--- config.mk ---
export PLATFORM = ihp-sg13g2
export DESIGN_NAME = operand_collector_flat
export DESIGN_NICKNAME = d
export VERILOG_FILES = /design/src/rtl/operand_collector_if.sv /design/src/rtl/operand_collector.sv /design/src/flat_wrapper.sv
export SDC_FILE = /design/constraint.sdc
export NUM_CORES = 1
export LEC_CHECK = 0
export BUFFER_PORTS_ARGS = -buffer_cell sg13g2_buf_4
export CAP_MARGIN = 20
export CORE_MARGIN = 25
export CORE_UTILIZATION = 40
export CTS_CLUSTER_SIZE = 8
export DETAILED_ROUTE_END_ITERATION = 12
export PLACE_DENSITY = 0.66
export RECOVER_POWER = 50
export SYNTH_ARGS = -nofsm -noshare
export SYNTH_HDL_FRONTEND = slang
export SYNTH_SLANG_ARGS = --single-unit
--- constraint.sdc ---
create_clock -name clk -period 1.8 [get_ports clk]
set_clock_uncertainty 0.15 [all_clocks]
set_input_delay 0.18 -clock clk [delete_from_list [all_inputs] [get_ports clk]]
set_output_delay 0.18 -clock clk [all_outputs]
set_load 0.01 [all_outputs]
--- src/rtl/operand_collector_if.sv ---
// Operand A/B valid-ready channels plus the adder issue port (op_a/op_b/op_on/op_ack).
// The collector uses the slave modport; the producer/adder environment uses master.
interface operand_collector_if #(
  parameter int unsigned Width = 16
);
  logic [Width-1:0] a_in_data;
  logic             a_in_valid;
  logic             a_in_ready;
  logic [Width-1:0] b_in_data;
  logic             b_in_valid;
  logic             b_in_ready;
  logic [Width-1:0] op_a;
  logic [Width-1:0] op_b;
  logic             op_on;
  logic             op_ack;

  modport slave (
    input  a_in_data, a_in_valid, b_in_data, b_in_valid, op_ack,
    output a_in_ready, b_in_ready, op_a, op_b, op_on
  );

  modport master (
    output a_in_data, a_in_valid, b_in_data, b_in_valid, op_ack,
    input  a_in_ready, b_in_ready, op_a, op_b, op_on
  );
endinterface

--- src/rtl/operand_collector.sv ---
// Buffers A/B operands in per-channel FIFOs and issues one pair at a time to the adder.
// Define OPERAND_COLLECTOR_ACK_TIMEOUT_EN to add a 15-cycle ack watchdog that drops stuck pairs.
module operand_collector #(
  parameter int unsigned Width = 16,
  parameter int unsigned Depth = 4
) (
  input  logic               clk,
  input  logic               reset,
  operand_collector_if.slave bus,
  output logic               o_done,
  output logic               o_busy,
  output logic [15:0]        o_issue_count,
  output logic               o_timeout_err
);

  localparam int unsigned PtrW = $clog2(Depth);
  localparam int unsigned CntW = $clog2(Depth + 1);

  typedef enum logic [1:0] {StIdle, StIssue, StRelease} state_e;

  state_e           r_state;
  logic [Width-1:0] r_op_a;
  logic [Width-1:0] r_op_b;
  logic             r_op_on;
  logic             r_done;
  logic [15:0]      r_issue_count;

  logic [1:0]       w_push;
  logic [1:0]       w_ready;
  logic [1:0]       w_nonempty;
  logic             w_pop;
  logic             w_timeout;
  logic [Width-1:0] w_in_data [2];
  logic [Width-1:0] w_head [2];

  assign w_in_data[0] = bus.a_in_data;
  assign w_in_data[1] = bus.b_in_data;
  assign w_push       = {bus.b_in_valid & w_ready[1], bus.a_in_valid & w_ready[0]};
  assign w_pop        = (r_state == StIssue) && (bus.op_ack || w_timeout);

  // Ready comes from the registered count only, so a full FIFO never takes a word on a pop edge.
  for (genvar ch = 0; ch < 2; ch++) begin : g_fifo
    logic [Width-1:0] r_mem [Depth];
    logic [PtrW-1:0]  r_wr;
    logic [PtrW-1:0]  r_rd;
    logic [CntW-1:0]  r_cnt;

    always_ff @(posedge clk or posedge reset) begin
      if (reset) begin
        r_wr  <= '0;
        r_rd  <= '0;
        r_cnt <= '0;
      end else begin
        if (w_push[ch]) r_wr <= r_wr + 1'b1;
        if (w_pop)      r_rd <= r_rd + 1'b1;
        r_cnt <= r_cnt + CntW'(w_push[ch]) - CntW'(w_pop);
      end
    end

    always_ff @(posedge clk) begin
      if (w_push[ch]) r_mem[r_wr] <= w_in_data[ch];
    end

    assign w_head[ch]     = r_mem[r_rd];
    assign w_nonempty[ch] = (r_cnt != '0);
    assign w_ready[ch]    = (r_cnt != CntW'(Depth));
  end

  always_ff @(posedge clk or posedge reset) begin
    if (reset) begin
      r_state       <= StIdle;
      r_op_a        <= '0;
      r_op_b        <= '0;
      r_op_on       <= 1'b0;
      r_done        <= 1'b0;
      r_issue_count <= '0;
    end else begin
      r_done <= 1'b0;
      unique case (r_state)
        StIdle: begin
          if (w_nonempty[0] && w_nonempty[1]) begin
            r_op_a  <= w_head[0];
            r_op_b  <= w_head[1];
            r_op_on <= 1'b1;
            r_state <= StIssue;
          end
        end
        StIssue: begin
          if (bus.op_ack) begin
            r_op_on       <= 1'b0;
            r_done        <= 1'b1;
            r_issue_count <= r_issue_count + 16'd1;
            r_state       <= StRelease;
          end else if (w_timeout) begin
            r_op_on <= 1'b0;
            r_state <= StRelease;
          end
        end
        // One cycle with op_on low so the adder can drop ack before the next issue.
        StRelease: r_state <= StIdle;
        default:   r_state <= StIdle;
      endcase
    end
  end

`ifdef OPERAND_COLLECTOR_ACK_TIMEOUT_EN
  logic [3:0] r_wdog;
  logic       r_timeout_err;

  // Counts ack-less ISSUE cycles; the 15th such cycle drops the pair.
  always_ff @(posedge clk or posedge reset) begin
    if (reset) begin
      r_wdog        <= '0;
      r_timeout_err <= 1'b0;
    end else begin
      if (r_state == StIssue && !bus.op_ack) r_wdog <= r_wdog + 4'd1;
      else                                   r_wdog <= '0;
      if (w_timeout) r_timeout_err <= 1'b1;
    end
  end

  assign w_timeout     = (r_state == StIssue) && !bus.op_ack && (r_wdog == 4'd14);
  assign o_timeout_err = r_timeout_err;
`else
  assign w_timeout     = 1'b0;
  assign o_timeout_err = 1'b0;
`endif

  assign bus.a_in_ready = w_ready[0];
  assign bus.b_in_ready = w_ready[1];
  assign bus.op_a       = r_op_a;
  assign bus.op_b       = r_op_b;
  assign bus.op_on      = r_op_on;
  assign o_done         = r_done;
  assign o_busy         = (r_state != StIdle);
  assign o_issue_count  = r_issue_count;

endmodule

--- src/flat_wrapper.sv ---
// flat-port wrapper written by rule: the top's interface ports become plain ports
module operand_collector_flat 
#(
  parameter int unsigned Width = 16,
  parameter int unsigned Depth = 4
)
  (clk, reset, o_done, o_busy, o_issue_count, o_timeout_err, bus_a_in_data, bus_a_in_valid, bus_b_in_data, bus_b_in_valid, bus_op_ack, bus_a_in_ready, bus_b_in_ready, bus_op_a, bus_op_b, bus_op_on);
  operand_collector_if #(.Width(Width)) bus_i ();
  input  logic clk;
  input  logic reset;
  output logic o_done;
  output logic o_busy;
  output logic [15:0] o_issue_count;
  output logic o_timeout_err;
  input wire logic [$bits(bus_i.a_in_data)-1:0] bus_a_in_data;
  input wire logic [$bits(bus_i.a_in_valid)-1:0] bus_a_in_valid;
  input wire logic [$bits(bus_i.b_in_data)-1:0] bus_b_in_data;
  input wire logic [$bits(bus_i.b_in_valid)-1:0] bus_b_in_valid;
  input wire logic [$bits(bus_i.op_ack)-1:0] bus_op_ack;
  output wire logic [$bits(bus_i.a_in_ready)-1:0] bus_a_in_ready;
  output wire logic [$bits(bus_i.b_in_ready)-1:0] bus_b_in_ready;
  output wire logic [$bits(bus_i.op_a)-1:0] bus_op_a;
  output wire logic [$bits(bus_i.op_b)-1:0] bus_op_b;
  output wire logic [$bits(bus_i.op_on)-1:0] bus_op_on;
  assign bus_i.a_in_data = bus_a_in_data;
  assign bus_i.a_in_valid = bus_a_in_valid;
  assign bus_i.b_in_data = bus_b_in_data;
  assign bus_i.b_in_valid = bus_b_in_valid;
  assign bus_i.op_ack = bus_op_ack;
  assign bus_a_in_ready = bus_i.a_in_ready;
  assign bus_b_in_ready = bus_i.b_in_ready;
  assign bus_op_a = bus_i.op_a;
  assign bus_op_b = bus_i.op_b;
  assign bus_op_on = bus_i.op_on;
  operand_collector #(.Width(Width), .Depth(Depth)) u_core (.clk(clk), .reset(reset), .bus(bus_i), .o_done(o_done), .o_busy(o_busy), .o_issue_count(o_issue_count), .o_timeout_err(o_timeout_err));
endmodule
======== After elaboration in Yosys (flattened, before gate mapping) ========
Memories as Yosys holds them, arrays and structs flattened. A register that Yosys moved wholly into a read port is not among the register bits.
Index checks and enable logic that the tools add are counted.
storage, ports and cells
  flip-flop bits (word level) ............. 34
  RAM bits ................................ 128
  output and inout bits ................... 54
  memories ................................ 2
operators by class
  $add $sub $neg .......................... 9
  eq/ne operators ......................... 5
  mux-type cells .......................... 12
  bitwise gates (word level) .............. 2
  reduce and logical (&&, ||, !) cells .... 11
memories
  memory                  words  bits a word  rd ports  clocked after memory_dff  write ports  RTL line                 source
  u_core.g_fifo[0].r_mem  4      16           1         1                         1            operand_collector.sv:43  logic [Width-1:0] r_mem [Depth];
  u_core.g_fifo[1].r_mem  4      16           1         1                         1            operand_collector.sv:43
operator list
  kind                                                                      number
  16-bit by 1-bit adder with 16-bit output (second input constant)          1
  2-bit by 1-bit adder with 2-bit output (second input constant)            4
  1-bit 2-to-1 mux                                                          8
  3-bit by 1-bit adder with 3-bit output                                    2
  3-bit inequality test (second input constant)                             2
  2-bit AND reduction                                                       3
  3-bit nonzero test                                                        2
  3-bit by 1-bit subtractor with 3-bit output                               2
  2-bit 2-to-1 mux                                                          2
  2-bit one-hot mux with 2 select lines                                     1
  2-bit nonzero test                                                        2
  3-bit AND reduction                                                       1
  1-bit bitwise AND                                                         2
  2-bit by 1-bit == test with 1-bit output (second input constant)          1
  1-bit logical AND                                                         2
  2-bit logical NOT                                                         1
  2-bit by 1-bit inequality test with 1-bit output (second input constant)  1
  2-bit inequality test (second input constant)                             1
  1-bit one-hot mux with 2 select lines                                     1

======== Longest topological paths before layout ========
Gate-level depths: netlist (run 1).
  depth in word-level cells ............... 4
  mapped depth ............................ 7
  mapped depth without buffers ............ 4

======== Worst setup path after synthesis (run 1) ========
No wires, ideal clock.
  path type ............................... register to register
  start point ............................. register u_core.r_issue_count[4], in the netlist u_core.o_issue_count[4]
  end point ............................... register u_core.r_issue_count[14], in the netlist u_core.o_issue_count[14]
  setup time .............................. 0.123 ns
  data arrival time ....................... 0.905 ns
  data required time ...................... 1.527 ns
  setup slack ............................. 0.622 ns
  stages on the path, launching flop included .. 5
  path buffers ............................ 0
  cells stage by stage .................... dfrbpq_1 > nand3_1 > nor4_2 > nand4_1 > xnor2_1
on the way
  cells in the longest elaborated chain, start to end .. 1
ends and longest elaborated chain
  element                                   RTL line                 source
  start, declared                           operand_collector.sv:26  logic [15:0] r_issue_count;
  start signal, assigned                    operand_collector.sv:92  r_issue_count <= r_issue_count + 16'd1;
  16-bit by 1-bit adder with 16-bit output  operand_collector.sv:92
No other way between the ends.
A chain may end at the register's enable or synchronous reset.

======== Worst setup path in the final report (run 1) ========
  start point ............................. input bus_op_ack
  end point ............................... register u_core.g_fifo[1].r_cnt[1]
on the way
  cells in the longest elaborated chain, start to end .. 2
ends and longest elaborated chain
  element                                      RTL line                 source
  start, declared                              flat_wrapper.sv:19       input wire logic [$bits(bus_i.op_ack)-1:0] bus_op_ack;
  1-bit logical AND                            operand_collector.sv:39  assign w_pop = (r_state == StIssue) && (bus.op_ack || w_timeout);
  3-bit by 1-bit subtractor with 3-bit output  operand_collector.sv:56  r_cnt <= r_cnt + CntW'(w_push[ch]) - CntW'(w_pop);
  end signal, assigned                         operand_collector.sv:56
  end, declared                                operand_collector.sv:46  logic [CntW-1:0] r_cnt;
No other way between the ends.

==> results of run 1 <==
[report_power, final]
| part | switching [mW] | internal, mW | total [mW] |
|---|---|---|---|
| registers | 0.843 | 8.73 | 9.57 |
| clock network | 1.29 | 2.64 | 3.93 |
| logic | 1.58 | 2.89 | 4.47 |
[worst min-delay path by stage]
stage,from,to,depth (start not counted)
after global placement,u_core.o_issue_count[15],u_core.o_issue_count[15],1
after detailed placement,u_core.o_issue_count[14],u_core.o_issue_count[14],1
after floorplan,u_core.o_issue_count[15],u_core.o_issue_count[15],1
after CTS,reset,u_core.bus.op_a[7],2
final,u_core.o_issue_count[7],u_core.o_issue_count[7],1
after global routing,u_core.o_issue_count[12],u_core.o_issue_count[12],1
[cells by family (layout without fill, tap and decap cells)]
| group | Yosys count | after routing | synth area share |
|---|---|---|---|
| AOI/OAI and AO/OA | 10 | 10 | 0.00733 |
| xor gates and xnor gates | 28 | 28 | 0.0265 |
| buffers and inverters | 43 | 232 | 0.0330 |
| DFF | 194 | 194 | 0.620 |
| muxes | 192 | 192 | 0.269 |
| other | 2 | 129 | 0.000947 |
| and+or+nand+nor | 71 | 71 | 0.0433 |
[sequential cells by signal (all words and copies together), names as in the netlist]
signal and flops:
u_core.g_fifo.r_wr 4, u_core.bus.op_a 16, u_core.r_state 2, u_core.g_fifo.r_mem 128
u_core.bus.op_on 1, u_core.g_fifo.r_rd 4, u_core.o_issue_count 16, u_core.g_fifo.r_cnt 6
u_core.o_done 1, u_core.bus.op_b 16
[stage by stage]
stage	cells	area (sq um)	hold slack (ns)	utilization
floorplan	667	16300	0.135	-
global placement	770	17500	0.125	0.467
detailed placement	770	17500	0.141	0.467
CTS	856	19600	0.107	0.522
global route	856	19300	0.154	0.514
finish	856	19300	0.139	0.514
[routing by layer]
layer	GRT usage	vias to the layer above	wire length (um)
Metal4	0	2	122
Metal3	0.0943	30	12000
Metal1	-	2635	-
Metal2	0.144	2248	14200
Metal5	0	-	7
[area by class of cell]
class                   instances  area [sq um]
fillers                      1963         18200
flip-flops and latches        194          9500
multi-input cells             301          5290
repair buffers                174          2050
clock buffers                  49          1500
tie cells                     129           936
inverters                       7          38.1
clock inverters                 2          10.9
[timing repair]
| action | CTS | global route |
|---|---|---|
| setup buffers | 0 | 0 |
| hold endpoints to repair | 139 | 0 |
| hold buffers | 35 | 0 |
[placed cells by master, fill, tap and decap left out, types with 9 or more instances in the layout]
master | netlist | layout
mux4_1 | 32 | 32
buf_16 | 0 | 16
xnor2_1 | 22 | 22
nand2_1 | 15 | 15
nand3_1 | 13 | 13
dlygate4sd2_1 | 0 | 20
inv_1 | 7 | 9
mux2_1 | 160 | 160
buf_8 | 8 | 35
tiehi | 1 | 128
buf_4 | 6 | 38
dfrbpq_1 | 194 | 194
dlygate4sd3_1 | 0 | 35
buf_1 | 4 | 72
==> flow_metrics.py, run 1 <==
metrics = {
    "floorplan": {
        "tap_cells": 0,
        "start_util": 0.408,
        "core-area_sq_mm": 0.0376,
        "io_pins": 91,
        "die-area_sq_mm": 0.0604,
        "fp.dieW_um": 246,
        "die_h_um": 246,
        "rows": 51,
    },
    "yosys": {
        "yosysWarnings": 1,
        "syn_inst": 540,
        "ys_seq_area_frac": 0.620,
        "ys.flop_type": "dfrbpq_1",
        "synth_top_cell_by_area": "dfrbpq_1",
        "yosysUniqueCellTypes": 34,
        "yosys.cell_count.top_type": "dfrbpq_1",
        "syn_avg_cell_area_sq_um": 28.4,
        "synth.top_cell.area_share": 0.620,
        "synth_seq_cells": 194,
        "synth_common_cells": "194 x dfrbpq_1, 160 x mux2_1, 32 x mux4_1, 22 x xnor2_1, 18 x buf_2",
        "netlist_area_sq_mm": 0.0153,
        "synth_area_leaders": "dfrbpq_1 62%, mux2_1 19%, mux4_1 8.0%, xnor2_1 2.1%, buf_8 1.2%",
    },
    "global_routing": {
        "grt_usage": 0.0582,
        "grt_start_max_net_pins": 17,
        "grt_pass1_wl_um": 40700,
        "grt.overflow.total": 0,
        "antenna_found_initial": 0,
        "grt_pass1_vias": 5578,
    },
    "critical_path": {
        "critical-path-max-stage-delay_ns": 0.35,
        "cp_num_cells": 8,
        "reg2reg_to": "u_core.g_fifo[1].r_mem[3][14]",
        "slowest_stage": "dlygate4sd3_1",
        "cp-endpoint": "u_core.g_fifo[1].r_cnt[1]",
        "crit_start": "bus_op_ack",
        "cp_top_family": "buffers and inverters",
        "crit_type": "in2reg",
        "path_buf_inv": 4,
        "crit_chain": "dlygate4sd3_1 -> dlygate4sd2_1 -> nand3b_1 -> buf_1 -> buf_1 -> or3_1 -> a21oi_1 -> nand2b_1",
        "cp-end-kind": "register",
        "reg2reg_depth": 5,
        "rrSetupSlack_ns": 0.24,
        "startpoint_type": "input port",
        "r2r-start": "u_core.g_fifo[1].r_cnt[0]",
        "worstPathRequired_ns": 1.90,
        "worstPathArrival_ns": 1.67,
        "critPathMaxFanout": 8,
        "cpMostUsedCell": "buf_1",
    },
    "clock_network": {
        "clk_pin_slew_worst_paths_ns": 0.03,
        "cts-root-buf": "buf_8",
        "cts-resized-gates": 0,
        "htree_num_levels": 5,
        "cts_buffer_depth": 3,
        "clock-sinks": 194,
        "insertion_delay_ns": 0.38,
        "tritoncts": "done",
        "cts_inserted_buffers": 49,
    },
    "power_and_ir_drop": {
        "ir_drop_mv": 12.7,
        "total_power_mw": 18.0,
        "powerDensity_mw_per_mm2": 930,
        "p_leak_nw": 1290,
    },
    "routing": {
        "first_pass_iters": 4,
        "route.detailed.drc": 0,
        "ant_nets": 0,
        "vias": 4915,
        "viasPerCell": 5.74,
        "wl_um": 26300,
        "drt_iter0_drc": 166,
        "wl_per_cell_um": 30.7,
    },
    "sta": {
        "worstMarginPinSlew_ns": 0.332,
        "fmax_ghz": 0.638,
        "drv_fanout": 1,
        "rsz0062_at_grt": "false",
        "final_hold_viol_count": 0,
        "setup_viol": 0,
        "setup_ws_ns": 0.233,
        "min_period_ns": 1.57,
        "period_share": 0.871,
        "fin_tns_setup_ns": 0,
        "report.final.slew_viol_count": 0,
        "maxSlewHeadroom": 0.868,
    },
    "layout": {
        "diodes": 0,
        "drive_above_1_share": 0.117,
        "area_growth_pct": 26.1,
        "nets": 893,
    },
    "hold_path": {
        "hold_class": "reg2reg",
    },
    "placement": {
        "port_buffers": 89,
        "detailedPlace.worstSlack_ns": 0.314,
        "globalplace.congestion": 0.505,
        "dp_hpwl_um": 19700,
    },
    "outcome": {
        "violations": "max-fanout violations",
        "status": "finished with violations",
    },
    "run": {
        "maxCapViolations": 0,
    },
}
Power figures use the tool's default switching activity.
==> run 2, diff against run 1 <==
CELL_PAD_IN_SITES_DETAIL_PLACEMENT = 0   (was default)
CELL_PAD_IN_SITES_GLOBAL_PLACEMENT = 1   (was default)
PLACE_DENSITY = 0.73   (was 0.66)
==> run 2 against run 1 <==
  * The flow still finishes with violations (max-fanout violations)
  * Worst setup slack better by 0.0080 ns
  * Critical path depth is 3 lower
  * Combinational power is 1% lower
  * Clock-buffer cell count stayed put
  * Die area stayed put
  * Non-clock buffer count is 5 lower
  * Fmax is 0.51% higher
  * Via count is 2.1% lower
  * Sequential share of layout area is 0.26 points higher
  * Global-route usage hardly changed
  * Clock power hardly changed
  * Critical path type is now reg2reg
==> flow_metrics.py, run 2 (synthesized netlist as in run 1, its figures left out) <==
metrics = {
    "placement": {
        "globalplace.congestion": 0.505,
        "port_buffers": 89,
        "detailedPlace.worstSlack_ns": 0.291,
        "dpl_cell_area_sq_mm": 0.0175,
        "dp_hpwl_um": 19300,
    },
    "clock_network": {
        "cts-resized-gates": 0,
        "htree_num_levels": 5,
        "holdBufCountCts": 35,
        "cts_inserted_buffers": 49,
        "cts-root-buf": "buf_8",
        "clock-sinks": 194,
        "cts_buffer_depth": 3,
        "insertion_delay_ns": 0.37,
        "postCtsSetupBuffers": 0,
        "clk_pin_slew_worst_paths_ns": 0.03,
        "tritoncts": "done",
    },
    "sta": {
        "min_period_ns": 1.56,
        "maxSlewHeadroom": 0.849,
        "setup_viol": 0,
        "fmax_ghz": 0.641,
        "period_share": 0.866,
        "worstMarginPinSlew_ns": 0.380,
        "report.final.slew_viol_count": 0,
        "hold_ws_ns": 0.134,
        "rsz0062_at_grt": "false",
        "drv_fanout": 1,
        "setup_ws_ns": 0.241,
        "final_hold_viol_count": 0,
        "fin_tns_setup_ns": 0,
    },
    "floorplan": {
        "io_pins": 91,
        "start_util": 0.408,
        "fp.dieW_um": 246,
        "core-area_sq_mm": 0.0376,
        "rows": 51,
        "tap_cells": 0,
        "die-area_sq_mm": 0.0604,
        "die_h_um": 246,
    },
    "layout": {
        "regMostFlops": "u_core.g_fifo.r_mem",
        "mostFrequentLayoutCell": "dfrbpq_1",
        "final_cell_mix": "194 x dfrbpq_1, 160 x mux2_1, 128 x tiehi",
        "nets": 888,
        "stdcell_area_sq_mm": 0.0192,
        "drive_above_1_share": 0.112,
        "largest_reg_flops": 128,
        "area_growth_pct": 25.4,
        "diodes": 0,
    },
    "power_and_ir_drop": {
        "total_power_mw": 17.9,
        "powerDensity_mw_per_mm2": 932,
        "p_leak_nw": 1300,
        "ir_drop_mv": 8.12,
    },
    "critical_path": {
        "worstPathArrival_ns": 1.66,
        "worstPathRequired_ns": 1.90,
        "crit_chain": "nor2_1 -> a21oi_1 -> nand2_1 -> buf_1 -> mux2_1",
        "startpoint_type": "register",
        "slowest_stage": "a21oi_1",
        "path_buf_inv": 1,
        "critPathMaxFanout": 8,
        "cp_top_family": "simple AND/OR/NAND/NOR gates",
        "cp-end-kind": "register",
        "crit_type": "reg2reg",
        "critical-path-max-stage-delay_ns": 0.27,
    },
    "global_routing": {
        "use_metal3": 0.0942,
        "grt_usage": 0.0579,
        "global_route.usage.metal2": 0.142,
        "grt_pass1_wl_um": 40400,
        "metal4_usage": 0,
        "antenna_found_initial": 0,
        "grt_pass1_vias": 5548,
        "grt_start_max_net_pins": 17,
        "grt-busiest-layer": "Metal2",
        "grt.overflow.total": 0,
    },
    "routing": {
        "wl_um": 26000,
        "first_pass_iters": 4,
        "viasPerCell": 5.65,
        "ant_nets": 0,
        "route.detailed.drc": 0,
        "drt_iter0_drc": 192,
        "vias": 4812,
        "wl_per_cell_um": 30.6,
    },
    "run": {
        "maxCapViolations": 0,
    },
    "outcome": {
        "status": "finished with violations",
        "violations": "max-fanout violations",
    },
    "hold_path": {
        "hold_class": "reg2reg",
    },
}
## run 2: metal layers
| metal | share of wire | vias to the layer above | routed length, um |
|---|---|---|---|
| Metal4 | 0.0015 | 2 | 38 |
| Metal2 | 0.55 | 2166 | 14400 |
| Metal3 | 0.44 | 15 | 11500 |
| Metal5 | 0.00035 | - | 9 |
| Metal1 | - | 2629 | - |
## run 2: worst paths after layout
kind / to / cells past startpoint / slack, ns / start
min reg2reg: u_core.o_issue_count[15] / 1 / 0.13 / u_core.o_issue_count[15]
max reg2reg: u_core.g_fifo[1].r_mem[0][10] / 5 / 0.24 / u_core.g_fifo[1].r_cnt[0]
min in group asynchronous: u_core.bus.op_a[14] / 2 / 0.23 / reset
max: u_core.g_fifo[1].r_mem[0][10] / 5 / 0.24 / u_core.g_fifo[1].r_cnt[0]
min: u_core.o_issue_count[15] / 1 / 0.13 / u_core.o_issue_count[15]
max in group asynchronous: u_core.bus.op_b[15] / 4 / 0.71 / reset
## run 2: stage by stage
| stage | utilization | cells |
|---|---|---|
| 2_1_floorplan | - | 667 |
| 3_3_place_gp | 0.465 | 765 |
| 3_5_place_dp | 0.465 | 765 |
| 4_1_cts | 0.521 | 851 |
| 5_1_grt | 0.512 | 851 |
| 6_report | 0.512 | 851 |
## run 2: final cells by class
type,instances,area [sq um]
repair buffers,169,1950
inverters,7,38.1
clock inverters,2,10.9
multi-input cells,301,5290
tie cells,129,936
fillers,1961,18300
flip-flops and latches,194,9500
clock buffers,49,1500
## run 2: report_power, final
part           switching (mW)  internal, mW  total [mW]
Sequential              0.821          8.73        9.55
Combinational            1.57          2.85        4.42
Clock                    1.30          2.64        3.94
Total                    3.70          14.2        17.9
